## src/rtl/mem_dump_unit.sv

```systemverilog
// mem_dump_unit: drains an inclusive, wrap-around SRAM address range onto a valid/ready stream.
// Optional checksum beat after the data beats: define DUMP_CHECKSUM_EN to build it.
module mem_dump_unit #(
  parameter int WORD_SIZE = 8,
  parameter int ADDR_SIZE = 8
) (
  input  logic                 clk,
  input  logic                 rst,
  input  logic                 start,
  input  logic [ADDR_SIZE-1:0] first_addr,
  input  logic [ADDR_SIZE-1:0] last_addr,
  output logic                 busy,
  output logic                 done,
  output logic                 mem_rd,
  output logic [ADDR_SIZE-1:0] mem_addr,
  input  logic [WORD_SIZE-1:0] mem_data,
  output logic                 dout_valid,
  input  logic                 dout_ready,
  output logic [WORD_SIZE-1:0] dout_data,
  output logic [ADDR_SIZE-1:0] dout_addr,
  output logic                 dout_is_sum
);

  typedef enum logic [2:0] {
    IDLE = 3'd0,
    ADDR = 3'd1,
    WAIT = 3'd2,
    SEND = 3'd3,
    SUM  = 3'd4,
    DONE = 3'd5
  } state_t;

  state_t                 r_state;
  state_t                 w_next;
  logic [ADDR_SIZE-1:0]   r_cur;
  logic [ADDR_SIZE-1:0]   r_last;
  logic [WORD_SIZE-1:0]   r_dout_data;
  logic [ADDR_SIZE-1:0]   r_dout_addr;
  logic                   w_accept;
  logic                   w_xfer;
  logic                   w_at_last;

  assign w_accept  = (r_state == IDLE) && start;
  assign w_xfer    = dout_valid && dout_ready;
  assign w_at_last = (r_cur == r_last);

  // NOTE: sequential state uses non-blocking assignments so every register
  // samples the pre-edge values of its peers, independent of statement order.
  always_ff @(posedge clk or negedge rst) begin
    if (!rst) begin
      r_state <= IDLE;
    end else begin
      r_state <= w_next;
    end
  end

  // NOTE: next is given a default before the case so no path leaves it
  // unassigned, which would otherwise infer a latch.
  always_comb begin
    w_next = r_state;
    unique case (r_state)
      IDLE: if (start) w_next = ADDR;
      ADDR: w_next = WAIT;
      WAIT: w_next = SEND;
      SEND: begin
        if (dout_ready) begin
          if (w_at_last) begin
`ifdef DUMP_CHECKSUM_EN
            w_next = SUM;
`else
            w_next = DONE;
`endif
          end else begin
            w_next = ADDR;
          end
        end
      end
`ifdef DUMP_CHECKSUM_EN
      SUM:  if (dout_ready) w_next = DONE;
`endif
      DONE: w_next = IDLE;
      default: w_next = IDLE;
    endcase
  end

  // Range pointers: cur advances only on an accepted beat, so a stalled beat never skips.
  always_ff @(posedge clk or negedge rst) begin
    if (!rst) begin
      r_cur  <= '0;
      r_last <= '0;
    end else if (w_accept) begin
      r_cur  <= first_addr;
      r_last <= last_addr;
    end else if ((r_state == SEND) && dout_ready && !w_at_last) begin
      r_cur  <= r_cur + ADDR_SIZE'(1);
    end
  end

  // SRAM data is valid during WAIT; capture it once and hold it for the whole SEND.
  always_ff @(posedge clk or negedge rst) begin
    if (!rst) begin
      r_dout_data <= '0;
      r_dout_addr <= '0;
    end else if (r_state == WAIT) begin
      r_dout_data <= mem_data;
      r_dout_addr <= r_cur;
    end
  end

`ifdef DUMP_CHECKSUM_EN
  logic [WORD_SIZE-1:0] r_sum;

  always_ff @(posedge clk or negedge rst) begin
    if (!rst) begin
      r_sum <= '0;
    end else if (w_accept) begin
      r_sum <= '0;
    end else if (r_state == WAIT) begin
      r_sum <= r_sum + mem_data;
    end
  end
`endif

  always_comb begin
    busy        = 1'b0;
    done        = 1'b0;
    mem_rd      = 1'b0;
    mem_addr    = '0;
    dout_valid  = 1'b0;
    dout_data   = r_dout_data;
    dout_addr   = r_dout_addr;
    dout_is_sum = 1'b0;
    unique case (r_state)
      ADDR: begin
        busy     = 1'b1;
        mem_rd   = 1'b1;
        mem_addr = r_cur;
      end
      WAIT: busy = 1'b1;
      SEND: begin
        busy       = 1'b1;
        dout_valid = 1'b1;
      end
`ifdef DUMP_CHECKSUM_EN
      SUM: begin
        busy        = 1'b1;
        dout_valid  = 1'b1;
        dout_is_sum = 1'b1;
        dout_data   = r_sum;
        dout_addr   = r_last;
      end
`endif
      DONE: done = 1'b1;
      default: ;
    endcase
  end

`ifndef SYNTHESIS
  // A presented beat must stay put until the consumer takes it.
  a_hold: assert property (@(posedge clk) disable iff (!rst)
    (dout_valid && !dout_ready) |=>
      (dout_valid && $stable(dout_data) && $stable(dout_addr) && $stable(dout_is_sum)));

  a_done_pulse: assert property (@(posedge clk) disable iff (!rst) done |=> !done);

  a_xfer_unused: assert property (@(posedge clk) disable iff (!rst)
    w_xfer |-> ((r_state == SEND) || (r_state == SUM)));
`endif

endmodule

```

## config.mk

```make
export PLATFORM = ihp-sg13g2
export DESIGN_NAME = mem_dump_unit
export DESIGN_NICKNAME = d
export VERILOG_FILES = /design/src/rtl/mem_dump_unit.sv
export SDC_FILE = /design/constraint.sdc
export NUM_CORES = 1
export LEC_CHECK = 0
export BUFFER_PORTS_ARGS = -buffer_cell sg13g2_buf_2
export CORE_MARGIN = 24
export CORE_UTILIZATION = 45
export DETAILED_ROUTE_END_ITERATION = 16
export PLACE_DENSITY = 0.76
export SLEW_MARGIN = 20
export SYNTH_ARGS = -nofsm -noshare
export SYNTH_HDL_FRONTEND = slang
export SYNTH_SLANG_ARGS = --single-unit
export TNS_END_PERCENT = 10
```

## constraint.sdc

```tcl
create_clock -name clk -period 3.41 [get_ports clk]
set_clock_uncertainty 0.15 [all_clocks]
set_input_delay 0.341 -clock clk [delete_from_list [all_inputs] [get_ports clk]]
set_output_delay 0.341 -clock clk [all_outputs]
set_load 0.02 [all_outputs]
```

After elaboration in Yosys (flattened, before gate mapping):

Index checks and enable logic that the tools add are counted.

* add/subtract/negate cells: 1
* eq/ne operators: 7
* multiplexer cells: 11
* reductions and logical operators: 8

Operators with widths (number)
* two-way mux 8 bit: 3
* case mux 3 bit (4 select lines): 1
* two-way mux 3 bit: 3
* adder 8 x 1 -> 8 bit (second input constant): 1
* equality test 8 bit: 1
* equality test 3 x 2 -> 1 bit (second input constant): 2
* two-way mux 1 bit: 4
* != test 2 bit (second input constant): 2
* equality test 3 x 1 -> 1 bit (second input constant): 1
* equality test 3 bit (second input constant): 1
* logical AND 1 bit: 3
* zero test 3 bit: 1
* OR reduction 3 bit: 1
* AND reduction 2 bit: 1
* nonzero test 2 bit: 1
* zero test 1 bit: 1

* register bits: 35
* output and inout bits: 29
* logic and storage cells: 32

Longest topological paths before layout:

Gate-level depths: netlist (run 1).

* depth after elaboration: 5
* depth in mapped cells: 7
* gate-level depth less buffers: 5

Worst setup path after synthesis (run 1):

Ideal clock, no wire load.

* kind: reg-to-output
* from: reg r_state[0]
* to: out mem_addr[0]
* arrival time: 0.744 ns
* required time: 2.919 ns
* path slack: 2.175 ns
* cell stages (with the launch flop): 4
* buffers on the path: 0
* cells stage by stage: dfrbpq_1 -> inv_1 -> nor3_2 -> and2_1

* longest elaborated chain between the ends: 2

RTL lines
* start, declared: line 33 `state_t r_state;`
* start signal, assigned: line 53 `r_state <= w_next;`
* equality test 3 x 1 -> 1 bit: line 133 `unique case (r_state)`
* two-way mux 8 bit: line 133
* end, declared: line 15 `output logic [ADDR_SIZE-1:0] mem_addr,`

Every way passes these cells.

Worst setup path after layout (run 1):

* from: reg r_state[0]
* to: out mem_addr[2]

The elaborated chain is that of the path after synthesis.

==> results of run 1 <==
-- power by group through the flow --
stage / registers, mW / clock network, mW / logic, mW
after global routing: 0.965 / 0.216 / 0.607
after floorplan: 0.961 / 0 / 0.386
after global placement: 0.946 / 0 / 0.555
final: 0.942 / 0.195 / 0.553
after detailed placement: 0.953 / 0 / 0.559
after CTS: 0.947 / 0.200 / 0.562
-- registers in the layout (all words and copies together), names as in the netlist --
| register | cells |
|---|---|
| dout_addr | 8 |
| r_last | 8 |
| r_cur | 8 |
| dout_data | 8 |
| r_state | 3 |
-- path summary, 6_finish.rpt --
check / to / slack [ns] / depth (start not counted)
hold reg to reg: dout_addr[5]$_DFFE_PN0P_ / 0.17 / 1
min in group asynchronous: r_state[0]$_DFFE_PN0P_ / 0.21 / 1
max in group asynchronous: dout_data[4]$_DFFE_PN0P_ / 2.39 / 3
setup / recovery: mem_addr[2] / 1.83 / 5
hold / removal: r_cur[4]$_DFFE_PN0P_ / 0.13 / 3
setup reg to reg: r_last[7]$_DFFE_PN0P_ / 1.97 / 3
-- layer usage --
metal / vias up / share of wire / track usage
Metal5: - / 0 / 0
Metal4: 0 / 0.0024 / 0
Metal3: 8 / 0.49 / 0.0802
Metal2: 557 / 0.50 / 0.108
Metal1: 704 / - / -
-- cell usage in the layout, fill, tap and decap left out, drive strengths merged, types with 2 or more instances in the layout --
cell     n
a21oi    2
and2     9
buf     77
dfrbpq  35
inv     13
mux2    26
nand2    8
nand2b   2
nand3    4
nand3b   2
nand4    4
nor2     5
nor3     5
nor4     6
o21ai   15
xnor2    9
xor2     5
-- tightest hold or removal path, stage by stage --
cell and delay (ns):
buf_2 0.06, nand2_1 0.03, o21ai_1 0.04
-- logic make-up after synthesis --
logic type,share of synthesized area
AOI/OAI and AO/OA,0.0483
buffers and inverters,0.0647
other,0.00227
muxes,0.148
xor gates and xnor gates,0.0636
DFF,0.537
and+or+nand+nor,0.137
-- layout make-up --
cell class                      instances  area, sq um
Fill cell                             355         2880
Sequential cell                        35         1710
Multi-Input combinational cell        103         1270
Timing Repair Buffer                   68          593
Clock buffer                            9          131
Inverter                                8         43.5
Clock inverter                          5         27.2
Tie cell                                1         7.26
-- stage by stage --
step	power [mW]	worst slack (ns)	hold WS [ns]
2_1_floorplan	1.35	2.17	0.157
3_3_place_gp	1.50	1.83	0.157
3_5_place_dp	1.51	1.79	0.161
4_1_cts	1.71	1.82	0.119
5_1_grt	1.79	1.72	0.105
6_report	1.69	1.83	0.130
==> flow_metrics.env, run 1 <==
export IMPL_fin_area_sq_mm=0.00378
export IMPL_htree_levels=3
export IMPL_port_buffers=55
export IMPL_synthFlopType="dfrbpq_1"
export IMPL_critPathKind="reg2out"
export IMPL_p_per_area_mw_per_mm2=447
export IMPL_fp_dieH_um=132
export IMPL_period_minus_slack_ns=1.58
export IMPL_drt_wirelength_per_cell_um=25.4
export IMPL_synth_top_cell_area_share=0.537
export IMPL_hold_viol=0
export IMPL_finalWirelength_um=5820
export IMPL_drive_gt1_frac=0.288
export IMPL_initial_core_util=0.479
export IMPL_drc=0
export IMPL_drv_fanout=0
export IMPL_dieArea_sq_mm=0.0175
export IMPL_drv_slew=0
export IMPL_switchingPower_uw=476
export IMPL_synth_nets=186
export IMPL_arrival_ns=1.09
export IMPL_synth_top_cell_by_area="dfrbpq_1"
export IMPL_post_cts_setup_buffer_count=0
export IMPL_cts_resized_gates=0
export IMPL_final_setup_tns_ns=0
export IMPL_status="complete, no violations"
export IMPL_place_area_sq_mm=0.00363
export IMPL_hp_class="in2reg"
export IMPL_grt_pass1_vias=1282
export IMPL_ys_seq_area_frac=0.537
export IMPL_worst_pin_slew_ns=0.482
export IMPL_cts_sinks=35
export IMPL_max_cap_viol_count=0
export IMPL_ys_seq_elements=35
export IMPL_cp_num_buf_inv=3
export IMPL_r2r_start="r_state[0]$_DFFE_PN0P_"
export IMPL_boundaryPins=57
export IMPL_cpPeakStageDelay_ns=0.26
export IMPL_path_max_fanout=7
export IMPL_power_leakage_nw=204
export IMPL_area_growth_pct=18.4
export IMPL_wl_metal2_um=2930
export IMPL_nNetsFinal=254
export IMPL_yosys_top_cells_count="dfrbpq_1, mux2_1, o21ai_1"
export IMPL_place_inst=215
export IMPL_cts_path_max_buffers=2
export IMPL_period_share=0.462
export IMPL_synth_cells=158
export IMPL_power_share_clock=0.115
export IMPL_insertion_delay_ns=0.22
export IMPL_wl_metal4_um=14
export IMPL_ant_nets=0
export IMPL_yosysWarnings=1
export IMPL_grt_start_max_net_pins=9
export IMPL_overflow=0
export IMPL_comb_power_share=0.327
export IMPL_die_x_um=132
export IMPL_worstSetupStartpoint="r_state[0]$_DFFE_PN0P_"
export IMPL_switching_share=0.282
export IMPL_grt_antenna_before_repair=0
export IMPL_yosys_cell_types_count=23
export IMPL_crit_required_ns=2.92
export IMPL_slew_headroom=0.808
export IMPL_irDropWorstVdd_mv=3.77
export IMPL_cts_tree="done"
export IMPL_cts_buffers=9
export IMPL_dr_first_iter_drc_count=48
export IMPL_grt_pass1_wl_um=8660
export IMPL_final_cells=229
export IMPL_finalSetupViolations=0
export IMPL_viasPerCell=5.54
export IMPL_p_int_mw=1.21
export IMPL_critPathSlowestCell="dfrbpq_1"
export IMPL_avgSynthCellArea_sq_um=20.2
export IMPL_synth_area_leaders="dfrbpq_1, mux2_1, o21ai_1"
export IMPL_dr_pass1_iters=5
export IMPL_fin_util=0.567
export IMPL_postCtsHoldBufs=0
export IMPL_end_kind="primary output"
export IMPL_grtUsageTotal=0.0464
export IMPL_wl_metal3_um=2880
export IMPL_clock_fmax_ghz=0.634
export IMPL_yosysMostFrequentCell="dfrbpq_1"
export IMPL_hpwl_um=4710
export IMPL_worstHoldStart="first_addr[4]"
export IMPL_netlist_area_sq_mm=0.00320
export IMPL_n_antenna_cell=0
export IMPL_routed_via_count=1269
export IMPL_core_sq_mm=0.00667
export IMPL_place_congestion=0.569
export IMPL_crit_chain="inv_1, nor3_2, buf_1, and2_1, buf_2"
export IMPL_path_delay_family="buffers and inverters"
export IMPL_cts_root_buf="buf_4"
export IMPL_clkTransAtPathRegs_ns=0.04
export IMPL_rsz0062_at_grt="no"
export IMPL_num_rows=21
export IMPL_critPathLaunchType="register"
export IMPL_nWellTaps=0
export IMPL_seqPwrFrac=0.557
No activity file was read; power rests on OpenSTA's default activity.
==> inputs of run 2 (changes only) <==
clock period = 1.5 ns   (was 3.41 ns; I/O delays follow)
==> run 2 against run 1 <==
  * Sequential power increased by 120%
  * Final area up 14%
  * Combinational power increased to 2.6 times the previous value
  * Non-clock buffer count up 40
  * Hold slack better by 0.040 ns
  * Total power increased by 140%
  * Setup slack got worse by 1.7 ns
  * Largest cell class unchanged
  * Wire length is 18% higher
  * Critical endpoint is now r_cur[3]$_DFFE_PN0P_
==> flow_metrics.env, run 2 (synthesis gave the netlist of run 1 again) <==
export IMPL_power_leakage_nw=183
export IMPL_area_growth_pct=35.2
export IMPL_grt_start_max_net_pins=9
export IMPL_n_antenna_cell=0
export IMPL_fp_dieH_um=132
export IMPL_hold_viol=0
export IMPL_cts_sinks=35
export IMPL_wl_metal4_um=96
export IMPL_r2r_cells=6
export IMPL_critPathSlowestCell="dfrbpq_1"
export IMPL_cts_root_buf="buf_4"
export IMPL_pre_cts_ws_ns=0.138
export IMPL_period_minus_slack_ns=1.39
export IMPL_dr_pass1_iters=4
export IMPL_final_cells=269
export IMPL_drc=0
export IMPL_fin_area_sq_mm=0.00432
export IMPL_arrival_ns=1.34
export IMPL_n_fill_cell=309
export IMPL_grtUsageTotal=0.0541
export IMPL_hold_depth=1
export IMPL_viasPerCell=5.43
export IMPL_fin_util=0.648
export IMPL_finalWirelength_um=6860
export IMPL_initial_core_util=0.479
export IMPL_drv_slew=0
export IMPL_drt_wirelength_per_cell_um=25.5
export IMPL_period_share=0.924
export IMPL_dr_first_iter_drc_count=55
export IMPL_cts_tree="done"
export IMPL_path_max_fanout=6
export IMPL_power_total_mw=3.97
export IMPL_cts_buffers=9
export IMPL_finalWorstSetupSlack_ns=0.114
export IMPL_path_delay_family="XOR/XNOR gates"
export IMPL_finalSetupViolations=0
export IMPL_grt_pass1_vias=1449
export IMPL_overflow=0
export IMPL_slew_headroom=0.876
export IMPL_critPathKind="reg2reg"
export IMPL_crit_chain="xnor2_1, nand4_1, buf_1, o21ai_1, xor2_1, o21ai_1"
export IMPL_critPathLaunchType="register"
export IMPL_p_per_area_mw_per_mm2=920
export IMPL_drive_gt1_frac=0.249
export IMPL_dieArea_sq_mm=0.0175
export IMPL_place_area_sq_mm=0.00372
export IMPL_most_common_layout_cells="buf_2, dfrbpq_1, dlygate4sd3_1"
export IMPL_end_kind="register"
export IMPL_hpwl_um=5180
export IMPL_top_layer="Metal4"
export IMPL_num_rows=21
export IMPL_clock_fmax_ghz=0.721
export IMPL_port_buffers=55
export IMPL_cp_depth=6
export IMPL_whs_ns=0.170
export IMPL_irDropWorstVdd_mv=17.6
export IMPL_worst_pin_slew_ns=0.310
export IMPL_ant_nets=0
export IMPL_status="complete, no violations"
export IMPL_clkTransAtPathRegs_ns=0.04
export IMPL_drv_fanout=0
export IMPL_insertion_delay_ns=0.22
export IMPL_final_setup_tns_ns=0
export IMPL_cp_common_cell="o21ai_1"
export IMPL_nWellTaps=0
export IMPL_grt_pass1_wl_um=10100
export IMPL_hp_class="reg2reg"
export IMPL_wl_metal3_um=3180
export IMPL_grt_antenna_before_repair=0
export IMPL_nNetsFinal=294
export IMPL_max_cap_viol_count=0
export IMPL_boundaryPins=57
export IMPL_cp_num_buf_inv=1
export IMPL_cpPeakStageDelay_ns=0.25
export IMPL_core_sq_mm=0.00667
export IMPL_wl_metal2_um=3580
export IMPL_cts_path_max_buffers=2
export IMPL_rsz0062_at_grt="no"
export IMPL_place_inst=228
export IMPL_place_congestion=0.568
export IMPL_final_common_cell="buf_2"
export IMPL_routed_via_count=1461
export IMPL_die_x_um=132
export IMPL_crit_required_ns=1.45
export IMPL_htree_levels=3
run 2: power breakdown:
part           switching, mW  internal [mW]  total [mW]
Sequential             0.203           1.88        2.08
Clock                  0.215          0.229       0.444
Combinational          0.720          0.727        1.45
Total                   1.14           2.84        3.97
run 2: cell type report:
class	count	area [sq um]	area share
tie cells	1	7.26	0.00168
clock inverters	5	27.2	0.00630
clock buffers	9	131	0.0302
repair buffers	108	1130	0.262
inverters	8	43.5	0.0101
flip-flops and latches	35	1710	0.397
multi-input cells	103	1270	0.293
run 2: timing repair:
item | 4_1_cts | 5_1_grt
hold buffers | 27 | 0
endpoints found under the setup margin | 0 | 1
setup buffers | 0 | 0
resized for setup | 0 | 0
endpoints found under the hold margin | 27 | 0
run 2: per-layer routing:
metal	GRT usage	up-vias
Metal1	-	788
Metal3	0.0883	20
Metal5	0	-
Metal2	0.133	653
Metal4	0	0
run 2: final timing paths:
kind                                           from                        to  slack (ns)
setup / recovery               r_cur[6]$_DFFE_PN0P_      r_cur[3]$_DFFE_PN0P_        0.11
hold / removal             dout_addr[5]$_DFFE_PN0P_  dout_addr[5]$_DFFE_PN0P_        0.17
setup reg to reg               r_cur[6]$_DFFE_PN0P_      r_cur[3]$_DFFE_PN0P_        0.11
hold reg to reg            dout_addr[5]$_DFFE_PN0P_  dout_addr[5]$_DFFE_PN0P_        0.17
max in group asynchronous                       rst     r_last[3]$_DFFE_PN0P_        0.45
min in group asynchronous                       rst      r_cur[6]$_DFFE_PN0P_        0.35
==> inputs of run 3 (changes only) <==
--- a/config.mk
+++ b/config.mk
@@ -11,4 +11,5 @@
 export DETAILED_ROUTE_END_ITERATION = 16
 export PLACE_DENSITY = 0.76
+export SKIP_LAST_GASP = 1
 export SLEW_MARGIN = 20
 export SYNTH_ARGS = -nofsm -noshare
==> constraint.sdc (replaced) <==
create_clock -name clk -period 1.5 [get_ports clk]
set_clock_uncertainty 0.15 [all_clocks]
set_input_delay 0.075 -clock clk [delete_from_list [all_inputs] [get_ports clk]]
set_output_delay 0.075 -clock clk [all_outputs]
set_load 0.02 [all_outputs]
==> run 3 against run 2 <==
  * Critical path depth stayed put
  * Clock power is essentially flat
  * Critical path type unchanged
  * Final cell count decreased by 0.37%
  * Largest cell class unchanged
  * Largest power group unchanged
==> flow_metrics.env, run 3 (synthesis gave the netlist of run 1 again) <==
export IMPL_finalWirelength_um=6720
export IMPL_grt_antenna_before_repair=0
export IMPL_insertion_delay_ns=0.23
export IMPL_fin_area_sq_mm=0.00431
export IMPL_cts_path_max_buffers=2
export IMPL_comb_power_share=0.364
export IMPL_area_growth_pct=35.0
export IMPL_drive_gt1_frac=0.250
export IMPL_hold_viol=0
export IMPL_multi_input_area_sq_mm=0.00127
export IMPL_worstHoldStart="dout_addr[1]$_DFFE_PN0P_"
export IMPL_overflow=0
export IMPL_cts_tree="done"
export IMPL_n_antenna_cell=0
export IMPL_r2r_cells=6
export IMPL_switchingPower_mw=1.13
export IMPL_max_cap_viol_count=0
export IMPL_drv_fanout=0
export IMPL_dieArea_sq_mm=0.0175
export IMPL_finalSetupViolations=0
export IMPL_clkTransAtPathRegs_ns=0.04
export IMPL_final_setup_tns_ns=0
export IMPL_core_sq_mm=0.00667
export IMPL_rsz0062_at_grt="no"
export IMPL_critPathKind="reg2reg"
export IMPL_dr_pass1_iters=4
export IMPL_holdPathEnd="dout_addr[1]$_DFFE_PN0P_"
export IMPL_grt_start_max_net_pins=9
export IMPL_cts_buffers=9
export IMPL_crit_required_ns=1.45
export IMPL_period_share=0.928
export IMPL_p_per_area_mw_per_mm2=921
export IMPL_path_max_fanout=6
export IMPL_period_minus_slack_ns=1.39
export IMPL_slew_headroom=0.876
export IMPL_r2r_start="r_cur[6]$_DFFE_PN0P_"
export IMPL_reg2reg_setup_slack_ns=0.11
export IMPL_place_area_sq_mm=0.00371
export IMPL_fp_dieH_um=132
export IMPL_num_rows=21
export IMPL_most_common_layout_cells="buf_2, dfrbpq_1, dlygate4sd3_1"
export IMPL_critPathLaunchType="register"
export IMPL_drc=0
export IMPL_port_buffers=55
export IMPL_hpwl_um=5100
export IMPL_power_share_clock=0.112
export IMPL_place_congestion=0.569
export IMPL_p_int_mw=2.84
export IMPL_hp_class="reg2reg"
export IMPL_post_cts_setup_buffer_count=0
export IMPL_irDropWorstVdd_mv=5.93
export IMPL_n_fill_cell=318
export IMPL_hold_depth=1
export IMPL_grt_pass1_vias=1438
export IMPL_cts_sinks=35
export IMPL_worst_pin_slew_ns=0.311
export IMPL_htree_levels=3
export IMPL_ant_nets=0
export IMPL_power_leakage_nw=181
export IMPL_die_x_um=132
export IMPL_nWellTaps=0
export IMPL_nNetsFinal=293
export IMPL_drv_slew=0
export IMPL_end_kind="register"
export IMPL_seqPwrFrac=0.524
export IMPL_power_total_mw=3.97
export IMPL_grtUsageTotal=0.0536
export IMPL_routed_via_count=1425
export IMPL_final_common_cell="buf_2"
export IMPL_grt_pass1_wl_um=10100
export IMPL_switching_share=0.286
export IMPL_cts_root_buf="buf_4"
export IMPL_clock_fmax_ghz=0.719
export IMPL_initial_core_util=0.479
export IMPL_boundaryPins=57
export IMPL_regArea_sq_mm=0.00171
export IMPL_viasPerCell=5.32
export IMPL_status="complete, no violations"
export IMPL_r2r_end="r_cur[2]$_DFFE_PN0P_"
export IMPL_drt_wirelength_per_cell_um=25.1
export IMPL_dr_first_iter_drc_count=45
export IMPL_arrival_ns=1.34
[run 3: worst max path at each step]
stage | slack, ns | to | startpoint | cells after the start
floorplan | 0.34 | dout_addr[4]$_DFFE_PN0P_ | r_state[1]$_DFFE_PN0P_ | 4
global placement | 0.18 | r_cur[7]$_DFFE_PN0P_ | r_state[1]$_DFFE_PN0P_ | 5
detailed placement | 0.14 | r_cur[2]$_DFFE_PN0P_ | r_cur[6]$_DFFE_PN0P_ | 6
CTS | 0.13 | r_cur[0]$_DFFE_PN0P_ | r_cur[6]$_DFFE_PN0P_ | 6
global route | 0.01 | r_cur[2]$_DFFE_PN0P_ | r_cur[6]$_DFFE_PN0P_ | 6
finish | 0.11 | r_cur[2]$_DFFE_PN0P_ | r_cur[6]$_DFFE_PN0P_ | 6
[run 3: power groups by stage]
stage          logic, mW  clock network, mW  registers, mW
6_report            1.44              0.444           2.08
5_1_grt             1.58              0.490           2.13
4_1_cts             1.46              0.456           2.09
3_5_place_dp        1.41                  0           2.10
3_3_place_gp        1.39                  0           2.09
2_1_floorplan      0.878                  0           2.19
[run 3: metrics by stage]
step	hold slack, ns	worst slack [ns]	utilization	instances
2_1_floorplan	0.0206	0.337	-	158
3_3_place_gp	0.0913	0.182	0.557	227
3_5_place_dp	0.0906	0.141	0.557	227
4_1_cts	0.173	0.129	0.647	268
5_1_grt	0.185	0.0145	0.647	268
6_report	0.169	0.109	0.647	268
[run 3: critical path, stage by stage, from the launching register on]
cell,delay (ns)
dfrbpq_1,0.25
xnor2_1,0.12
nand4_1,0.25
buf_1,0.18
o21ai_1,0.13
xor2_1,0.13
o21ai_1,0.07
[run 3: layout make-up]
| class | count | area share |
|---|---|---|
| inverter | 8 | 0.0101 |
| timing repair buffer | 107 | 0.260 |
| tie | 1 | 0.00168 |
| clock inverter | 5 | 0.00631 |
| clock buffer | 9 | 0.0303 |
| sequential | 35 | 0.398 |
| multi-input combinational | 103 | 0.294 |
[run 3: repair_timing]
item	in CTS	in global routing
setup endpoints to repair	0	0
hold buffers	27	0
resized for setup	0	0
endpoints found under the hold margin	31	0
[run 3: metal layers]
metal | up-vias | track usage | wire length, um
Metal5 | - | 0 | 4
Metal4 | 2 | 0 | 113
Metal3 | 22 | 0.0873 | 3090
Metal2 | 616 | 0.132 | 3510
Metal1 | 785 | - | -
